$ cat src/rtl/anti_rebond_pkg.sv
// anti_rebond_pkg: shared state encoding and counter sizing for the button debouncer
package anti_rebond_pkg;

   typedef enum logic [1:0] {STABLE_LO, CHECK_HI, STABLE_HI, CHECK_LO} state_t;

   function automatic int cnt_width(input int n);
      return (n < 1) ? 1 : $clog2(n + 1);
   endfunction

endpackage

$ cat src/rtl/anti_rebond_canal.sv
// anti_rebond_canal: one button channel (2-flop synchronizer, debounce FSM, optional auto-repeat via ANTI_REBOND_REPEAT_EN)
module anti_rebond_canal
   import anti_rebond_pkg::*;
#(
   parameter int STABLE_TICKS  = 10,
   parameter int REPEAT_DELAY  = 500,
   parameter int REPEAT_PERIOD = 100
) (
   input  logic clk,
   input  logic rst,
   input  logic tick,
   input  logic btn,
   output logic level,
   output logic rise,
   output logic fall
);

   localparam int CW = cnt_width(STABLE_TICKS);
   localparam logic [CW-1:0] CNT_LAST = CW'(STABLE_TICKS - 1);

   logic          s1, sync;
   state_t        state, state_d;
   logic [CW-1:0] cnt, cnt_d;
   logic          level_d, rise_d, fall_d, rise_all;

   // two-flop synchronizer for the asynchronous pin
   always_ff @(posedge clk or negedge rst)
      if (!rst) {s1, sync} <= 2'b00;
      else      {s1, sync} <= {btn, s1};

   // state, stable counter and registered outputs
   always_ff @(posedge clk or negedge rst)
      if (!rst) begin
         state <= STABLE_LO;
         cnt   <= '0;
         level <= 1'b0;
         rise  <= 1'b0;
         fall  <= 1'b0;
      end else begin
         state <= state_d;
         cnt   <= cnt_d;
         level <= level_d;
         rise  <= rise_all;
         fall  <= fall_d;
      end

   // debounce FSM: a level is accepted only after STABLE_TICKS consecutive ticks
   always_comb begin
      state_d = state;
      cnt_d   = cnt;
      level_d = level;
      rise_d  = 1'b0;
      fall_d  = 1'b0;
      case (state)
         STABLE_LO:
            if (sync) begin
               state_d = CHECK_HI;
               cnt_d   = '0;
            end
         CHECK_HI:
            if (!sync) state_d = STABLE_LO;
            else if (tick) begin
               if (cnt == CNT_LAST) begin
                  state_d = STABLE_HI;
                  level_d = 1'b1;
                  rise_d  = 1'b1;
               end else cnt_d = cnt + 1'b1;
            end
         STABLE_HI:
            if (!sync) begin
               state_d = CHECK_LO;
               cnt_d   = '0;
            end
         CHECK_LO:
            if (sync) state_d = STABLE_HI;
            else if (tick) begin
               if (cnt == CNT_LAST) begin
                  state_d = STABLE_LO;
                  level_d = 1'b0;
                  fall_d  = 1'b1;
               end else cnt_d = cnt + 1'b1;
            end
         default: state_d = STABLE_LO;
      endcase
   end

`ifdef ANTI_REBOND_REPEAT_EN
   localparam int RW = cnt_width(REPEAT_DELAY);
   localparam logic [RW-1:0] REP_LAST   = RW'(REPEAT_DELAY - 1);
   localparam logic [RW-1:0] REP_RELOAD = RW'(REPEAT_DELAY - REPEAT_PERIOD);

   logic [RW-1:0] rep, rep_d;
   logic          hold, rpt;

   // repeat counter register
   always_ff @(posedge clk or negedge rst)
      if (!rst) rep <= '0;
      else      rep <= rep_d;

   // repeat counter runs only while staying in STABLE_HI; any exit clears it
   always_comb begin
      hold  = (state == STABLE_HI) && (state_d == STABLE_HI);
      rpt   = hold && tick && (rep == REP_LAST);
      rep_d = !hold ? '0 : !tick ? rep : rpt ? REP_RELOAD : rep + 1'b1;
   end

   assign rise_all = rise_d | rpt;
`else
   assign rise_all = rise_d;
`endif

endmodule

$ cat src/rtl/anti_rebond.sv
// anti_rebond: N_BTN push-button debouncer with shared sample prescaler (auto-repeat via ANTI_REBOND_REPEAT_EN)
module anti_rebond
   import anti_rebond_pkg::*;
#(
   parameter int N_BTN         = 5,
   parameter int TICK_DIV      = 100000,
   parameter int STABLE_TICKS  = 10,
   parameter int REPEAT_DELAY  = 500,
   parameter int REPEAT_PERIOD = 100
) (
   input  logic             clk,
   input  logic             rst,
   input  logic [N_BTN-1:0] btn_in,
   output logic [N_BTN-1:0] btn_level,
   output logic [N_BTN-1:0] btn_rise,
   output logic [N_BTN-1:0] btn_fall
);

   localparam int PW = cnt_width(TICK_DIV - 1);
   localparam logic [PW-1:0] P_LAST = PW'(TICK_DIV - 1);

   logic [PW-1:0] pcnt;
   logic          tick;

   assign tick = (pcnt == P_LAST);

   // sample prescaler shared by all channels, wraps after TICK_DIV cycles
   always_ff @(posedge clk or negedge rst)
      if (!rst) pcnt <= '0;
      else      pcnt <= tick ? '0 : pcnt + 1'b1;

   for (genvar i = 0; i < N_BTN; i++) begin : g_canal
      anti_rebond_canal #(
         .STABLE_TICKS (STABLE_TICKS),
         .REPEAT_DELAY (REPEAT_DELAY),
         .REPEAT_PERIOD(REPEAT_PERIOD)
      ) u_canal (
         .clk  (clk),
         .rst  (rst),
         .tick (tick),
         .btn  (btn_in[i]),
         .level(btn_level[i]),
         .rise (btn_rise[i]),
         .fall (btn_fall[i])
      );
   end

endmodule
$ cat config.mk
export PLATFORM = asap7
export DESIGN_NAME = anti_rebond
export DESIGN_NICKNAME = d
export VERILOG_FILES = /design/src/rtl/anti_rebond_pkg.sv /design/src/rtl/anti_rebond_canal.sv /design/src/rtl/anti_rebond.sv
export SDC_FILE = /design/constraint.sdc
export NUM_CORES = 1
export LEC_CHECK = 0
export BUFFER_PORTS_ARGS = -buffer_cell BUFx4_ASAP7_75t_R
export CELL_PAD_IN_SITES_DETAIL_PLACEMENT = 2
export CELL_PAD_IN_SITES_GLOBAL_PLACEMENT = 2
export CORE_MARGIN = 3
export CORE_UTILIZATION = 40
export CORNER = WC
export DETAILED_ROUTE_END_ITERATION = 10
export PLACE_DENSITY = 0.83
export SYNTH_ARGS = -nofsm -noshare
export SYNTH_HDL_FRONTEND = slang
export SYNTH_HIERARCHICAL = 1
export SYNTH_MINIMUM_KEEP_SIZE = 0
export SYNTH_SLANG_ARGS = --single-unit
$ cat constraint.sdc
# times in ps, capacitances in fF
create_clock -name clk -period 770 [get_ports clk]
set_input_delay 77 -clock clk [delete_from_list [all_inputs] [get_ports clk]]
set_output_delay 77 -clock clk [all_outputs]
set_load 0.5 [all_outputs]
==> flow_metrics.env <==
export IMPL_status="completed"
export IMPL_grt_setup_unrepaired="false"
export IMPL_cp_end_kind="flip-flop"
export IMPL_cts_root_buf="BUFx4"
export IMPL_syn_cell_area_um2=52.0
export IMPL_cp_slowest_cell="DFFASRHQNx1"
export IMPL_route_detailed_drc=0
export IMPL_synth_cell_types=23
export IMPL_clk_latency_ps=92
export IMPL_fin_crit_sh=0.921
export IMPL_cp_startpoint="pcnt[0]"
export IMPL_path_cells="OR5x1, OR5x1, OR5x1, INVx1, BUFx3, INVx1, OR5x2, AOI21x1, AO21x1"
export IMPL_vias=3341
export IMPL_drv_slew=0
export IMPL_die_y_um=17.4
export IMPL_r2r_cells=9
export IMPL_portBuffers=21
export IMPL_grt_usage=0.0397
export IMPL_drt_iter0_markers=123
export IMPL_core_area_um2=126
export IMPL_pre_cts_ws_ps=65.5
export IMPL_ys_seq_area_frac=0.525
export IMPL_ir_drop_uv=734
export IMPL_yosys_area_top_type_share=0.525
export IMPL_num_antenna_cells=0
export IMPL_setup_ws_ps=60.8
export IMPL_setup_violations=0
export IMPL_fill_cells=846
export IMPL_cts_setup_buffers=0
export IMPL_fp_dieArea_um2=303
export IMPL_clock_sinks=72
export IMPL_worst_path_buf_inv=3
export IMPL_syn_avg_cell_area_um2=0.155
export IMPL_ys_ff_latch=72
export IMPL_clk_path_buf_depth=2
export IMPL_ioPinCount=22
export IMPL_hpwl_um=713
export IMPL_worst_slew_pin_transition_ps=174
export IMPL_wl_per_cell_um=1.83
export IMPL_cts_tree="built"
export IMPL_grt_pass1_vias=3195
export IMPL_fin_crit_ps=709
export IMPL_path_class="reg2reg"
export IMPL_fin_cells=524
export IMPL_area_growth_pct=17.4
export IMPL_drive_gt1_frac=0.285
export IMPL_r2r_start="pcnt[0]"
export IMPL_synth_top_cells_by_area="DFFASRHQNx1 52%, AO21x1 7.6%, INVx1 4.5%"
export IMPL_fin_worst_skew_ps=5.82
export IMPL_critPathTopFamily="simple AND/OR/NAND/NOR gates"
export IMPL_h_tree_depth=3
export IMPL_crit_cells=9
export IMPL_max_freq_mhz=1410
export IMPL_initial_utilization=0.414
export IMPL_grt_pass1_wl_um=1600
export IMPL_rows=41
export IMPL_clk_pin_slew_ps=35
export IMPL_critPathArrivalTime_ps=774
export IMPL_viasPerCell=6.38
export IMPL_yosysWarnings=37
export IMPL_fin_hold_ws_ps=17.8
export IMPL_slowest_delay_ps=126
export IMPL_grt_ovfl_total=0
export IMPL_crit_required_ps=834
export IMPL_critPathMaxFanout=18
export IMPL_yosysTopAreaCell="DFFASRHQNx1"
export IMPL_ant_nets=0
export IMPL_p_leak_nw=635
export IMPL_firstDrtPassIters=3
export IMPL_placed_cells=503
export IMPL_setup_tns_ps=0
export IMPL_grt_max_degree=49
export IMPL_final_hold_viol_count=0
export IMPL_hp_class="in2async"
export IMPL_routed_wl_um=960
export IMPL_crit_path_start_kind="flip-flop"
export IMPL_globalplace_congestion=0.541
export IMPL_nets=444
export IMPL_max_cap_violations=0
export IMPL_power_density_nw_per_um2=2030
export IMPL_die_w_um=17.4
export IMPL_crit_path_frequent_cell="OR5x1"
export IMPL_slew_headroom=0.455
export IMPL_syn_instance_count=336
export IMPL_cts_buffers=9
cells in the mapped netlist:
library cell  count
NOR2x1           10
NAND2x1           7
OR4x1             4
BUFx6f            5
AOI211x1          5
XNOR2x1           5
OR5x1             6
AND3x1            3
INVx3             5
DFFASRHQNx1      72
AND4x1           10
XNOR2x2           2
OAI21x1           7
INVx1            54
XOR2x2           12
AO21x1           45
OA21x2           15
OR5x2            10
OR3x1             6
AND4x2           20
AOI21x1          10
TIEHIx1           6
AND2x2           17
sequential cells by signal, indices dropped and copies added (netlist names):
register               count
g_canal.u_canal/rise       5
g_canal.u_canal/cnt       20
g_canal.u_canal/state     10
g_canal.u_canal/sync       5
g_canal.u_canal/level      5
g_canal.u_canal/s1         5
g_canal.u_canal/fall       5
pcnt                      17
repair_timing:
action                    4_1_cts  5_1_grt
hold buffers                    5        0
gates resized for setup         0        0
hold endpoints to repair        5        0
layer usage:
layer | global-route usage | wire, µm
M3 | 0.0800 | 491
M2 | 0.0871 | 393
M7 | 0 | 0
M5 | 0.0116 | 24
M4 | 0.0142 | 50
M6 | 0 | 0
report_power, final:
group / switching [mW] / internal, mW / leakage, nW
sequential: 0.00100 / 0.0531 / 144
combinational: 0.00603 / 0.00296 / 461
clock: 0.0307 / 0.0293 / 30.3
total: 0.0378 / 0.0853 / 635
cells by family (layout without fill, tap and decap cells):
| logic type | after synthesis | after routing | share of synthesized area |
|---|---|---|---|
| and+or+nand+nor | 93 | 93 | 0.183 |
| other | 6 | 72 | 0.00505 |
| buffers and inverters | 64 | 104 | 0.0665 |
| AOI/OAI and AO/OA | 82 | 82 | 0.160 |
| DFF | 72 | 72 | 0.525 |
| xor gates and xnor gates | 19 | 19 | 0.0600 |
path summary, 6_finish.rpt:
path / to / slack (ps)
max reg2reg: g_canal[1].u_canal/cnt[2] / 61
max in group asynchronous: g_canal[4].u_canal/cnt[0] / 576
min reg2reg: g_canal[4].u_canal/sync / 68
max: g_canal[1].u_canal/cnt[2] / 61
min in group clk: g_canal[4].u_canal/s1 / 19
min: g_canal[2].u_canal/fall / 18
cell type report:
| type | instances | area, µm² | area share |
|---|---|---|---|
| tie cells | 72 | 3.15 | 0.0516 |
| clock buffers | 12 | 1.47 | 0.0241 |
| clock inverters | 4 | 0.306 | 0.00501 |
| multi-input cells | 194 | 21.0 | 0.344 |
| inverters | 59 | 2.73 | 0.0447 |
| repair buffers | 29 | 2.74 | 0.0449 |
| flip-flops and latches | 72 | 27.3 | 0.447 |
| well taps | 82 | 2.39 | 0.0392 |
per-stage QoR:
step                 util  total power [mW]  instance area [µm²]
floorplan               -            0.0618                 54.9
global placement    0.469            0.0647                 58.9
detailed placement  0.469            0.0648                 58.9
CTS                 0.486             0.124                 61.1
global route        0.486             0.128                 61.1
finish              0.486             0.124                 61.1
cell usage in the layout, fill, tap and decap left out, types with 8 or more instances in the layout:
cell type	instances
AND2x2	17
AND4x1	10
AND4x2	20
AO21x1	45
AOI21x1	10
BUFx4	30
DFFASRHQNx1	72
INVx1	54
INVx3	8
NOR2x1	10
OA21x2	15
OR5x2	10
TIEHIx1	72
XOR2x2	12
Note: power is estimated with default switching activity, not from simulation.
